This run uses the ASAP7 PDK with modified .lib files. The gates' delay, capacitance and power values were changed, so the results differ from those of the original ASAP7. The other PDK files (.lef, .gds, wire RC) are unchanged.

==> src/rtl/baud_frac_gen.sv <==
// Fractional-N baud tick generator: signed phase accumulator driving an oversample
// tick and a bit-rate tick. Define BAUD_FRAC_MID_EN to add the tick_mid bit-centre output.
module baud_frac_gen #(
  parameter int unsigned OSC        = 50000000,
  parameter int unsigned BAUD       = 115200,
  parameter int unsigned OVERSAMPLE = 16,
  parameter int unsigned WIDTH      = 32
) (
  input  logic             clk,
  input  logic             reset_l,
  input  logic             enable,
  input  logic             restart,
  input  logic             cfg_load,
  input  logic [WIDTH-2:0] cfg_inc,
  input  logic [WIDTH-2:0] cfg_mod,
  output logic             cfg_err,
  output logic             tick_os,
  output logic             tick,
`ifdef BAUD_FRAC_MID_EN
  output logic             tick_mid,
`endif
  output logic [7:0]       os_phase
);

  localparam logic [WIDTH-2:0] INC_RST = (WIDTH-1)'(BAUD * OVERSAMPLE);
  localparam logic [WIDTH-2:0] MOD_RST = (WIDTH-1)'(OSC);
  localparam logic [7:0]       OS_LAST = 8'(OVERSAMPLE - 1);

  logic [WIDTH-1:0] acc_q, acc_d;
  logic [7:0]       os_cnt_q, os_cnt_d;
  logic [WIDTH-2:0] inc_q, inc_d;
  logic [WIDTH-2:0] mod_q, mod_d;
  logic             tick_os_q, tick_os_d;
  logic             tick_q, tick_d;
  logic             cfg_err_q, cfg_err_d;
  logic [WIDTH-1:0] inc_ext, mod_ext;
  logic             cfg_ok;

  assign inc_ext = {1'b0, inc_q};
  assign mod_ext = {1'b0, mod_q};

  // A non-negative accumulator means one oversample period has elapsed.
  always_comb begin
    acc_d     = acc_q;
    os_cnt_d  = os_cnt_q;
    tick_os_d = 1'b0;
    tick_d    = 1'b0;
    if (restart) begin
      acc_d    = '0;
      os_cnt_d = '0;
    end else if (enable) begin
      if (acc_q[WIDTH-1]) begin
        acc_d = acc_q + inc_ext;
      end else begin
        acc_d     = acc_q + inc_ext - mod_ext;
        tick_os_d = 1'b1;
        if (os_cnt_q == OS_LAST) begin
          os_cnt_d = '0;
          tick_d   = 1'b1;
        end else begin
          os_cnt_d = os_cnt_q + 8'd1;
        end
      end
    end
  end

  // Runtime retune; the accumulator keeps its phase unless restart is also pulsed.
  always_comb begin
    cfg_ok    = (cfg_mod != '0) && (cfg_inc != '0) && (cfg_inc <= cfg_mod);
    inc_d     = inc_q;
    mod_d     = mod_q;
    cfg_err_d = 1'b0;
    if (cfg_load) begin
      if (cfg_ok) begin
        inc_d = cfg_inc;
        mod_d = cfg_mod;
      end else begin
        cfg_err_d = 1'b1;
      end
    end
  end

  always_ff @(posedge clk or negedge reset_l) begin
    if (!reset_l) begin
      acc_q     <= '0;
      os_cnt_q  <= '0;
      inc_q     <= INC_RST;
      mod_q     <= MOD_RST;
      tick_os_q <= 1'b0;
      tick_q    <= 1'b0;
      cfg_err_q <= 1'b0;
    end else begin
      acc_q     <= acc_d;
      os_cnt_q  <= os_cnt_d;
      inc_q     <= inc_d;
      mod_q     <= mod_d;
      tick_os_q <= tick_os_d;
      tick_q    <= tick_d;
      cfg_err_q <= cfg_err_d;
    end
  end

`ifdef BAUD_FRAC_MID_EN
  localparam logic [7:0] OS_MID = 8'(OVERSAMPLE / 2);

  logic tick_mid_q, tick_mid_d;

  // OS_MID is never 0, so a restart (os_cnt_d = 0) cannot raise it.
  always_comb begin
    tick_mid_d = tick_os_d && (os_cnt_d == OS_MID);
  end

  always_ff @(posedge clk or negedge reset_l) begin
    if (!reset_l) begin
      tick_mid_q <= 1'b0;
    end else begin
      tick_mid_q <= tick_mid_d;
    end
  end

  assign tick_mid = tick_mid_q;
`endif

  assign tick_os  = tick_os_q;
  assign tick     = tick_q;
  assign cfg_err  = cfg_err_q;
  assign os_phase = os_cnt_q;

endmodule

==> config.mk <==
export PLATFORM = asap7
export DESIGN_NAME = baud_frac_gen
export DESIGN_NICKNAME = d
export VERILOG_FILES = /design/src/rtl/baud_frac_gen.sv
export SDC_FILE = /design/constraint.sdc
export NUM_CORES = 1
export LEC_CHECK = 0
export BC_NLDM_LIB_FILES = /design/modified/asap7sc7p5t_AO_RVT_FF_nldm_211120.lib /design/modified/asap7sc7p5t_INVBUF_RVT_FF_nldm_220122.lib /design/modified/asap7sc7p5t_OA_RVT_FF_nldm_211120.lib /design/modified/asap7sc7p5t_SIMPLE_RVT_FF_nldm_211120.lib /design/modified/asap7sc7p5t_SEQ_RVT_FF_nldm_220123.lib
export BUFFER_PORTS_ARGS = -buffer_cell BUFx2_ASAP7_75t_R
export CAP_MARGIN = 20
export CORE_MARGIN = 2.5
export CORE_UTILIZATION = 50
export CORNER = BC
export CTS_CLUSTER_SIZE = 25
export DETAILED_ROUTE_END_ITERATION = 12
export PLACE_DENSITY_LB_ADDON = 0.15
export SLEW_MARGIN = 20
export SYNTH_ARGS = -nofsm -noshare
export SYNTH_HDL_FRONTEND = slang
export SYNTH_SLANG_ARGS = --single-unit
==> constraint.sdc <==
# times in ps, capacitances in fF
create_clock -name clk -period 800 [get_ports clk]
set_input_delay 80 -clock clk [delete_from_list [all_inputs] [get_ports clk]]
set_output_delay 80 -clock clk [all_outputs]
set_load 2 [all_outputs]
==> asap7_excerpts/config.mk <==
# Excerpt of asap7/config.mk
# A value set with ?= is a default, which the design's own settings replace.
export DONT_USE_CELLS          = *x1p*_ASAP7* *xp*_ASAP7*
export DONT_USE_CELLS          += SDF* ICG*
export MIN_ROUTING_LAYER       ?= M2
export MIN_CLK_ROUTING_LAYER   ?= M4
export MAX_ROUTING_LAYER       ?= M7
==> asap7_excerpts/tech.lef <==
# Excerpt of asap7/lef/asap7_tech_1x_201209.lef
LAYER M2
  TYPE ROUTING ;
  DIRECTION HORIZONTAL ;
  WIDTH 0.018 ;
  PITCH 0.045 0.036 ;
END M2
LAYER M3
  TYPE ROUTING ;
  DIRECTION VERTICAL ;
  PITCH 0.036 ;
  WIDTH 0.018 ;
END M3
LAYER M4
  TYPE ROUTING ;
  DIRECTION HORIZONTAL ;
  PITCH 0.048 ;
  WIDTH 0.024 ;
END M4
LAYER M5
  TYPE ROUTING ;
  DIRECTION VERTICAL ;
  PITCH 0.048 ;
  WIDTH 0.024 ;
END M5
LAYER M6
  TYPE ROUTING ;
  DIRECTION HORIZONTAL ;
  PITCH 0.064 ;
  WIDTH 0.032 ;
END M6
LAYER M7
  TYPE ROUTING ;
  DIRECTION VERTICAL ;
  PITCH 0.064 ;
  WIDTH 0.032 ;
  TYPE ROUTING ;
  DIRECTION VERTICAL ;
END M7
# Excerpt of asap7/lef/asap7sc7p5t_28_R_1x_220121a.lef
SITE asap7sc7p5t
  CLASS CORE ;
  SIZE 0.054 BY 0.270 ;
END asap7sc7p5t
==> asap7_excerpts/setRC.tcl <==
# Excerpt of asap7/setRC.tcl
# kohm/um and fF/um, for estimates until the routed wires are extracted.
set_layer_rc -layer M2 -resistance 4.62311E-02 -capacitance 1.84542E-01
set_layer_rc -layer M3 -resistance 3.63251E-02 -capacitance 1.53955E-01
set_layer_rc -layer M4 -resistance 2.03083E-02 -capacitance 1.89434E-01
set_layer_rc -layer M5 -resistance 1.93005E-02 -capacitance 1.71593E-01
set_layer_rc -layer M6 -resistance 1.18619E-02 -capacitance 1.76146E-01
set_layer_rc -layer M7 -resistance 1.25311E-02 -capacitance 1.47030E-01
set_wire_rc -signal -resistance 3.23151E-02 -capacitance 1.73323E-01
set_wire_rc -clock -resistance 5.13971E-02 -capacitance 1.44549E-01
==> asap7_excerpts/modified/cells.lib <==
/* modified .lib (not the original values) */
/* Excerpt of the modified library that the flow read. Cells: for some kinds of gate, the type with
   the most instances after synthesis. Some cells of the worst setup path after layout are included.
   Delay tables are given for some arcs of that path, cut to the rows and columns near its slews and
   loads. Where several tables fit an arc's edges, the slowest sets its delay; tables that set no
   delay on this path are left out. The other tables are samples, cut to their first index points.
   All files have the units and conditions of the first. Everything else is left out. */
/* /design/modified/asap7sc7p5t_AO_RVT_FF_nldm_211120.lib (modified) */
library (asap7sc7p5t_AO_RVT_FF_nldm_211120) {
  delay_model : table_lookup;
  capacitive_load_unit (1,ff);
  leakage_power_unit : "1pW";
  time_unit : "1ps";
  voltage_unit : "1V";
  nom_voltage : 0.77;
  lu_table_template (delay_template_7x7_x1) {
    variable_1 : input_net_transition;
    variable_2 : total_output_net_capacitance;
  }
  cell (AO21x1_ASAP7_75t_R) {
    area : 0.08748;
    leakage_power () {
      value : 109.08;
    }
    pin (Y) {
      direction : output;
      function : "(A1 * A2) + (B)";
    }
    pin (A1) {
      direction : input;
      capacitance : 0.502206;
    }
    pin (A2) {
      direction : input;
      capacitance : 0.51368;
    }
    pin (B) {
      direction : input;
      capacitance : 0.513915;
    }
  }
  cell (AO221x1_ASAP7_75t_R) {
    area : 0.1458;
    pin (Y) {
      direction : output;
      function : "(A1 * A2) + (B1 * B2) + (C)";
      timing () {
        related_pin : "B1";
        timing_sense : positive_unate;
        timing_type : combinational;
        when : "(A1 * !A2 * B2 * !C)";
        cell_rise (delay_template_7x7_x1) {
          index_1 ("10, 20, 40");
          index_2 ("1.44, 2.88, 5.76");
          values ( \
            "28.8257, 34.9613, 45.977", \
            "32.6887, 38.8226, 49.8493", \
            "38.3299, 44.622, 55.8163" \
          );
        }
      }
    }
    pin (A1) {
      direction : input;
      capacitance : 0.424762;
    }
    pin (A2) {
      direction : input;
      capacitance : 0.397072;
    }
    pin (B1) {
      direction : input;
      capacitance : 0.462052;
    }
    pin (B2) {
      direction : input;
      capacitance : 0.435445;
    }
    pin (C) {
      direction : input;
      capacitance : 0.432874;
    }
  }
}
/* /design/modified/asap7sc7p5t_INVBUF_RVT_FF_nldm_220122.lib (modified) */
library (asap7sc7p5t_INVBUF_RVT_FF_nldm_211120) {
  lu_table_template (delay_template_7x7_x1) {
    variable_1 : input_net_transition;
    variable_2 : total_output_net_capacitance;
  }
  cell (BUFx2_ASAP7_75t_R) {
    area : 0.0729;
    leakage_power () {
      value : 135.687;
    }
    pin (Y) {
      direction : output;
      function : "A";
      timing () {
        related_pin : "A";
        timing_sense : positive_unate;
        timing_type : combinational;
        cell_rise (delay_template_7x7_x1) {
          index_1 ("5, 10");
          index_2 ("1.44, 2.88, 5.76");
          values ( \
            "22.0728, 26.0508, 33.1047", \
            "24.725, 28.6929, 35.7511" \
          );
        }
      }
    }
    pin (A) {
      direction : input;
      capacitance : 0.403929;
    }
  }
  cell (INVx1_ASAP7_75t_R) {
    area : 0.04374;
    leakage_power () {
      value : 44.0319;
    }
    pin (Y) {
      direction : output;
      function : "!A";
      timing () {
        related_pin : "A";
        timing_sense : negative_unate;
        timing_type : combinational;
        cell_fall (delay_template_7x7_x1) {
          index_1 ("10, 20, 40, 80");
          index_2 ("0.72, 1.44, 2.88");
          values ( \
            "5.67401, 7.61924, 10.9149", \
            "7.14374, 9.75379, 13.7845", \
            "8.97698, 12.496, 17.9465", \
            "11.1419, 15.864, 23.0602" \
          );
        }
      }
    }
    pin (A) {
      direction : input;
      capacitance : 0.540136;
    }
  }
}
/* /design/modified/asap7sc7p5t_OA_RVT_FF_nldm_211120.lib (modified) */
library (asap7sc7p5t_OA_RVT_FF_nldm_211120) {
  lu_table_template (delay_template_7x7_x1) {
    variable_1 : input_net_transition;
    variable_2 : total_output_net_capacitance;
  }
  cell (OA211x2_ASAP7_75t_R) {
    area : 0.11664;
    pin (Y) {
      direction : output;
      function : "(A1 * B * C) + (A2 * B * C)";
      timing () {
        related_pin : "B";
        timing_sense : positive_unate;
        timing_type : combinational;
        when : "(A1 * A2 * C)";
        cell_fall (delay_template_7x7_x1) {
          index_1 ("10, 20");
          index_2 ("1.44, 2.88, 5.76");
          values ( \
            "44.5334, 49.2494, 56.7665", \
            "49.6628, 54.3855, 61.9056" \
          );
        }
      }
    }
    pin (A1) {
      direction : input;
      capacitance : 0.362581;
    }
    pin (A2) {
      direction : input;
      capacitance : 0.382181;
    }
    pin (B) {
      direction : input;
      capacitance : 0.292801;
    }
    pin (C) {
      direction : input;
      capacitance : 0.299665;
    }
  }
  cell (OA21x2_ASAP7_75t_R) {
    area : 0.10206;
    leakage_power () {
      value : 163.382;
    }
    pin (Y) {
      direction : output;
      function : "(A1 * B) + (A2 * B)";
    }
    pin (A1) {
      direction : input;
      capacitance : 0.414299;
    }
    pin (A2) {
      direction : input;
      capacitance : 0.434488;
    }
    pin (B) {
      direction : input;
      capacitance : 0.426335;
    }
  }
}
/* /design/modified/asap7sc7p5t_SIMPLE_RVT_FF_nldm_211120.lib (modified) */
library (asap7sc7p5t_SIMPLE_RVT_FF_nldm_250407) {
  lu_table_template (delay_template_7x7) {
    variable_1 : input_net_transition;
    variable_2 : total_output_net_capacitance;
  }
  power_lut_template (power_template_7x7) {
    variable_1 : input_transition_time;
    variable_2 : total_output_net_capacitance;
  }
  cell (AND2x2_ASAP7_75t_R) {
    area : 0.08748;
    cell_leakage_power : 100.528;
    leakage_power () {
      value : 100.528;
    }
    pin (Y) {
      direction : output;
      function : "(A * B)";
      timing () {
        related_pin : "A";
        timing_sense : positive_unate;
        timing_type : combinational;
        cell_rise (delay_template_7x7) {
          index_1 ("5, 10");
          index_2 ("1.44, 2.88");
          values ( \
            "17.2986, 20.2606", \
            "18.4532, 21.4124" \
          );
        }
      }
    }
    pin (A) {
      direction : input;
      capacitance : 0.424145;
    }
    pin (B) {
      direction : input;
      capacitance : 0.432758;
    }
  }
  cell (FAx1_ASAP7_75t_R) {
    area : 0.20412;
    pin (CON) {
      direction : output;
      function : "(!A * !B) + (!A * !CI) + (!B * !CI)";
    }
    pin (SN) {
      direction : output;
      function : "(A * B * !CI) + (A * !B * CI) + (!A * B * CI) + (!A * !B * !CI)";
      timing () {
        related_pin : "CON";
        timing_sense : negative_unate;
        timing_type : combinational_rise;
        when : "(!A * !B * CI)";
        cell_rise (delay_template_7x7) {
          index_1 ("40, 80, 160");
          index_2 ("0.72, 1.44, 2.88");
          values ( \
            "22.313, 28.2121, 37.8002", \
            "29.2555, 37.0312, 49.9192", \
            "38.9683, 49.1524, 66.2306" \
          );
        }
      }
    }
    pin (A) {
      direction : input;
      capacitance : 1.34856;
    }
    pin (B) {
      direction : input;
      capacitance : 1.47971;
    }
    pin (CI) {
      direction : input;
      capacitance : 1.08985;
    }
  }
  cell (MAJx2_ASAP7_75t_R) {
    area : 0.13122;
    cell_leakage_power : 270.061;
    leakage_power () {
      value : 270.061;
    }
    pin (Y) {
      direction : output;
      function : "(A * B) + (A * C) + (B * C)";
    }
    pin (A) {
      direction : input;
      capacitance : 0.435659;
    }
    pin (B) {
      direction : input;
      capacitance : 0.825462;
    }
    pin (C) {
      direction : input;
      capacitance : 0.71086;
    }
  }
  cell (NAND2x1_ASAP7_75t_R) {
    area : 0.08748;
    cell_leakage_power : 86.8971;
    leakage_power () {
      value : 86.8971;
    }
    pin (Y) {
      direction : output;
      function : "(!A) + (!B)";
      timing () {
        related_pin : "A";
        timing_sense : negative_unate;
        timing_type : combinational;
        cell_rise (delay_template_7x7) {
          index_1 ("5, 10, 20");
          index_2 ("0.72, 1.44");
          values ( \
            "10.3141, 12.9771", \
            "12.494, 15.1729", \
            "16.3514, 19.5389" \
          );
        }
      }
      internal_power () {
        related_pin : "B";
        rise_power (power_template_7x7) {
          index_1 ("5, 10");
          index_2 ("0.72, 1.44");
          values ( \
            "0.3082, 0.336963", \
            "0.281097, 0.306051" \
          );
        }
      }
    }
    pin (A) {
      direction : input;
      capacitance : 1.10056;
    }
    pin (B) {
      direction : input;
      capacitance : 1.10216;
    }
  }
  cell (NOR2x1_ASAP7_75t_R) {
    area : 0.08748;
    cell_leakage_power : 59.176;
    leakage_power () {
      value : 59.176;
    }
    pin (Y) {
      direction : output;
      function : "(!A * !B)";
      timing () {
        related_pin : "A";
        timing_sense : negative_unate;
        timing_type : combinational;
        cell_rise (delay_template_7x7) {
          index_1 ("5, 10");
          index_2 ("0.72, 1.44");
          values ( \
            "10.9144, 13.9532", \
            "12.8749, 16.0107" \
          );
        }
      }
    }
    pin (A) {
      direction : input;
      capacitance : 0.849763;
    }
    pin (B) {
      direction : input;
      capacitance : 0.861268;
    }
  }
  cell (OR2x2_ASAP7_75t_R) {
    area : 0.08748;
    pin (Y) {
      direction : output;
      function : "(A) + (B)";
      timing () {
        related_pin : "A";
        timing_sense : positive_unate;
        timing_type : combinational;
        cell_rise (delay_template_7x7) {
          index_1 ("40, 80");
          index_2 ("1.44, 2.88");
          values ( \
            "23.2788, 25.6983", \
            "29.0251, 31.5734" \
          );
        }
      }
    }
    pin (A) {
      direction : input;
      capacitance : 0.453554;
    }
    pin (B) {
      direction : input;
      capacitance : 0.451913;
    }
  }
  cell (OR3x1_ASAP7_75t_R) {
    area : 0.08748;
    cell_leakage_power : 152.166;
    leakage_power () {
      value : 152.166;
    }
    pin (Y) {
      direction : output;
      function : "(A) + (B) + (C)";
    }
    pin (A) {
      direction : input;
      capacitance : 0.516419;
    }
    pin (B) {
      direction : input;
      capacitance : 0.484418;
    }
    pin (C) {
      direction : input;
      capacitance : 0.510552;
    }
  }
  cell (TIEHIx1_ASAP7_75t_R) {
    area : 0.04374;
    cell_leakage_power : 1.72104;
    leakage_power () {
      value : 1.72104;
    }
    pin (H) {
      direction : output;
      function : "1";
    }
  }
  cell (XNOR2x2_ASAP7_75t_R) {
    area : 0.16038;
    cell_leakage_power : 341.147;
    leakage_power () {
      value : 341.147;
    }
    pin (Y) {
      direction : output;
      function : "(A * B) + (!A * !B)";
      timing () {
        related_pin : "B";
        timing_sense : non_unate;
        timing_type : combinational;
        cell_rise (delay_template_7x7) {
          index_1 ("5, 10, 20");
          index_2 ("1.44, 2.88, 5.76");
          values ( \
            "22.9169, 25.4855, 30.0755", \
            "24.5752, 27.1359, 31.7315", \
            "27.552, 30.1111, 34.7102" \
          );
        }
      }
      internal_power () {
        related_pin : "B";
        rise_power (power_template_7x7) {
          index_1 ("5, 10, 20");
          index_2 ("1.44, 2.88, 5.76");
          values ( \
            "1.4222, 1.44464, 1.46369", \
            "1.40861, 1.42971, 1.44993", \
            "1.40038, 1.4219, 1.4423" \
          );
        }
      }
    }
    pin (A) {
      direction : input;
      capacitance : 0.963194;
    }
    pin (B) {
      direction : input;
      capacitance : 0.902763;
    }
  }
}
/* /design/modified/asap7sc7p5t_SEQ_RVT_FF_nldm_220123.lib (modified) */
library (asap7sc7p5t_SEQ_RVT_FF_nldm_220123) {
  lu_table_template (delay_template_7x7) {
    variable_1 : input_net_transition;
    variable_2 : total_output_net_capacitance;
  }
  power_lut_template (passive_power_template_7x1) {
    variable_1 : input_transition_time;
  }
  cell (DFFASRHQNx1_ASAP7_75t_R) {
    area : 0.37908;
    leakage_power () {
      value : 240.245;
    }
    pin (QN) {
      direction : output;
      function : "IQN";
      timing () {
        related_pin : "CLK";
        timing_sense : non_unate;
        timing_type : rising_edge;
        cell_rise (delay_template_7x7) {
          index_1 ("40, 80");
          index_2 ("1.44, 2.88, 5.76, 11.52");
          values ( \
            "61.2812, 68.6314, 80.8261, 101.6", \
            "67.7704, 75.116, 87.3033, 108.088" \
          );
        }
      }
    }
    pin (CLK) {
      direction : input;
      capacitance : 0.483026;
      internal_power () {
        when : "(!D * !RESETN * !SETN * !QN)";
        rise_power (passive_power_template_7x1) {
          index_1 ("5, 10");
          values ( \
            "0.424815, 0.418668" \
          );
        }
      }
    }
    pin (D) {
      direction : input;
      capacitance : 0.598492;
    }
    pin (RESETN) {
      direction : input;
      capacitance : 0.770793;
    }
    pin (SETN) {
      direction : input;
      capacitance : 1.11788;
    }
    ff (IQN,IQNN) {
      clear : "!SETN";
      clocked_on : "CLK";
      next_state : "!D";
      preset : "!RESETN";
    }
  }
}
# results with the modified .lib
# Use of the excerpt's cells after synthesis
[synth_cells_by_type]
columns = ["cell", "n", "area_um2"]
rows = [
  ["BUFx2", 163, 11.883],
  ["NAND2x1", 149, 13.035],
  ["OA21x2", 116, 11.839],
  ["XNOR2x2", 108, 17.321],
  ["DFFASRHQNx1", 105, 39.803],
  ["INVx1", 99, 4.330],
  ["AND2x2", 64, 5.599],
  ["AO21x1", 62, 5.424],
  ["MAJx2", 49, 6.430],
  ["NOR2x1", 43, 3.762],
  ["OR3x1", 43, 3.762],
  ["OR2x2", 42, 3.674],
  ["OA211x2", 30, 3.499],
  ["AO221x1", 11, 1.604],
  ["FAx1", 3, 0.612],
  ["TIEHIx1", 1, 0.044],
  ["other types (26)", 357, 46.700],
  ["total", 1445, 179.319],
]

# Cell delays on the worst setup path of the routed design
# Extracted parasitics: loads include the wires, and delays are computed at the effective capacitance, not at the whole load.
[layout_launch]
path_kind = "reg2reg"
launch_clock_arrival_ps = 91.4
[layout_arcs]
columns = ["cell", "pins", "edges", "wire_delay_in_ps", "input_slew_ps", "load_fF", "arc_delay_ps"]
rows = [
  ["DFFASRHQNx1", "CLK->QN", "rise->rise", 0.0, 41.2, 4.95, 77.4],
  ["OR2x2", "A->Y", "rise->rise", 0.3, 51.2, 2.33, 26.3],
  ["FAx1", "CI->CON", "rise->fall", 0.2, 11.7, 1.64, 22.5],
  ["FAx1", "CON->SN", "fall->rise", 0.0, 41.0, 0.63, 21.7],
  ["INVx1", "A->Y", "rise->fall", 0.1, 37.6, 1.98, 14.1],
  ["FAx1", "B->CON", "fall->rise", 0.1, 18.1, 2.75, 39.4],
  ["INVx1", "A->Y", "rise->fall", 0.1, 62.6, 1.12, 12.5],
  ["FAx1", "CI->CON", "fall->rise", 0.1, 16.6, 1.90, 31.2],
  ["MAJx2", "B->Y", "rise->rise", 0.1, 49.5, 0.95, 36.7],
  ["MAJx2", "C->Y", "rise->rise", 0.1, 11.1, 2.00, 26.0],
  ["AO221x1", "B1->Y", "rise->rise", 0.3, 15.4, 1.87, 32.7],
  ["AO21x1", "A1->Y", "rise->rise", 0.2, 22.8, 3.26, 30.7],
  ["AOI211x1", "A2->Y", "rise->fall", 0.5, 31.8, 2.77, 38.5],
  ["OR4x1", "B->Y", "fall->fall", 0.8, 51.6, 3.69, 42.6],
  ["OA22x2", "B2->Y", "fall->fall", 0.9, 27.1, 0.42, 38.6],
  ["OA211x2", "B->Y", "fall->fall", 0.0, 10.6, 0.93, 43.1],
  ["XNOR2x2", "B->Y", "fall->rise", 0.1, 16.0, 0.66, 25.0],
  ["AO21x1", "A2->Y", "rise->rise", 0.1, 7.6, 0.77, 18.3],
]
[layout_path_end]
t_arrival_ps = 672.5
required_time_ps = 874.9
path_slack_ps = 202.4

# results with the modified .lib
==> flow_summary.toml <==
[critical_path]
crit_family = "compound AO/OA/AOI/OAI gates"
crit_top_cell = "FAx1"
critPathLaunchType = "register"
worstPathRequired_ps = 875
worst-path-max-fanout = 6
cpPeakStageDelay_ps = 77
cp.arrival_ps = 672
crit_path_end_kind = "register"
crit_buf_inv = 2
crit_chain = "OR2x2, FAx1, INVx1, FAx1, INVx1, FAx1, MAJx2, MAJx2, AO221x1, AO21x1, AOI211x1, OR4x1, OA22x2, OA211x2, XNOR2x2, AO21x1"
crit_slowest_cell = "DFFASRHQNx1"
crit_type = "reg -> reg"

[cells_and_area]
stdcell_count = 1614
final_cell_mix = "149 x NAND2x1, 116 x OA21x2, 108 x XNOR2x2, 105 x DFFASRHQNx1, 105 x TIEHIx1"
regArea_um2 = 39.8
final_core_util_pct = 52.2
n_antenna_cell = 0
area_growth_pct = 2.29
layout.nets = 1541
multiInputGateArea_um2 = 122
drive_gt1_share_pct = 39.3
layout_commonest_cell = "NAND2x1"
fillCellCount = 1925

[sta]
slew_viol_final = 0
period_minus_slack_ps = 598
fmax_ghz = 1.67
fin_worst_skew_ps = 7.09
finalHoldViolations = 0
slew_headroom_pct = 27.8
worstMarginPinSlew_ps = 231
setup_viol = 0
fin_tns_setup_ps = 0
rsz0062_at_grt = "no"
post-route-period-util_pct = 74.7
hold_ws_ps = 13.3

[drt]
dr.pass1.iters = 4
dr_total_vias = 13271
viasPerCell = 8.22
drc = 0
drt_iter0_drc = 362
ant_nets = 0
wire_per_inst_um = 2.77
wl_um = 4470

[floorplan]
die_w_um = 23.9
core_um2 = 351
rows = 69
die-area_um2 = 573
start_util_pct = 51.1
die_h_um = 23.9
ios = 78

[logic_synthesis]
netlist_area_um2 = 179
ys_types = 42
yosysWarningCount = 1
ys.flop_type = "DFFASRHQNx1"
async_flop_share_pct = 100
syn-instance-count = 1445
ys_seq_area_share_pct = 22.2
synth_seq_cells = 105
syn_avg_cell_area_um2 = 0.124

[status]
status = "complete, no violations"

[hold_path]
hp-class = "in -> reg"

[grt]
grt_first_pass_wirelength_um = 6540
grt_max_degree = 115
grt_overflow_total = 0
track_usage_pct = 9.28
grt_pass1_vias = 11377

[clocking]
cts_sinks = 105
cts_setup_buffers = 0
htree_num_levels = 3
path_clk_slew_ps = 42
cts_tree = "done"
numCtsBuffers = 9
clockBufferDepth = 2
cts_root_buf = "BUFx4"
clk_latency_ps = 93

[placed_design]
hpwl_um = 3600
port_buffers = 77
place_congestion = 0.635
dp_cells = 1596

[pwr]
p_leak_nw = 180
vdd_drop_max_uv = 2930
p_total_mw = 2.46
p_per_area_nw_per_um2 = 13400

[flow_run]
cap_violations = 0
-- worst register-to-register path, stage by stage (launching register included) --
cell,delay (ps)
DFFASRHQNx1,77
OR2x2,27
FAx1,44
INVx1,14
FAx1,40
INVx1,13
FAx1,31
MAJx2,37
MAJx2,26
AO221x1,33
AO21x1,31
AOI211x1,39
OR4x1,43
OA22x2,40
OA211x2,43
XNOR2x2,25
AO21x1,18
-- cells in the mapped netlist, drive strengths merged, types with 9 or more instances --
cell type,number,area (um2)
OA211,30,3.50
NOR3,9,1.44
XNOR2,108,17.3
AND3,42,3.67
AND2,64,5.60
NOR2,43,3.76
OR4,41,4.18
AOI211,16,2.80
AO221,11,1.60
OR2,42,3.67
OR5,9,1.06
XOR2,42,6.74
AO22,9,1.18
INV,99,4.33
AND4,41,4.18
AO21,62,5.42
OAI21,34,3.97
NAND2,149,13.0
BUF,171,12.9
OAI22,20,2.92
AOI21,22,2.57
OA21,116,11.8
MAJ,49,6.43
AND5,11,1.28
OR3,43,3.76
DFFASRHQN,105,39.8
-- cell families (layout without fill, tap and decap cells) --
kind of cell | count (synthesis) | in the layout | share of synthesized area (%)
simple gates | 501 | 501 | 26.1
compound gates | 366 | 366 | 24.7
buf+inv | 270 | 197 | 9.59
xor+xnor | 150 | 150 | 13.4
flops | 105 | 105 | 22.2
fa+ha+maj | 52 | 52 | 3.93
other cells | 1 | 105 | 0.0244
-- stage by stage --
step                worst slack (ps)  instance area (um2)
global route                     185                  183
detailed placement               212                  181
floorplan                        221                  184
finish                           202                  183
global placement                 215                  181
CTS                              204                  183
-- sequential cells by signal, summed over array words and instances, names as in the netlist --
register,count
tick,1
os_phase,8
acc_q,32
cfg_err,1
mod_q,31
tick_os,1
inc_q,31
-- layer usage --
metal | wire length [um] | global-route usage (%)
M5 | 169 | 2.46
M7 | 0 | 0
M4 | 472 | 3.03
M2 | 1670 | 20.9
M3 | 2160 | 18.7
M6 | 0 | 0
-- layout make-up --
class | instances | share of cell area, %
tap | 138 | 2.19
clock buffer | 13 | 0.850
sequential | 105 | 21.7
tie | 105 | 2.50
timing repair buffer | 82 | 3.33
clock inverter | 3 | 0.389
multi-input combinational | 1069 | 66.7
inverter | 99 | 2.36
-- repair_timing --
item                      in CTS  in global routing
hold endpoints to repair       3                  1
hold buffers                   1                  1
gates resized for setup        0                  0
-- final timing paths --
path                                from        end  slack, ps  cells past startpoint
worst max-delay path            inc_q[0]  acc_q[29]        202                     16
worst min-delay path             restart   acc_q[2]         13                      2
worst max register to register  inc_q[0]  acc_q[29]        202                     16
worst min register to register  acc_q[7]   acc_q[7]         65                      1
max in group asynchronous        reset_l  mod_q[25]        585                      3
min in group asynchronous        reset_l  acc_q[18]         19                      2
-- power breakdown --
group / leakage (nW) / internal, mW / total, mW / switching [mW]
clock network: 2.30 / 0.0557 / 0.126 / 0.0699
logic: 163 / 1.18 / 1.96 / 0.777
registers: 15.4 / 0.291 / 0.371 / 0.0802
total: 180 / 1.53 / 2.46 / 0.927
No activity file was read; power rests on OpenSTA's default activity.
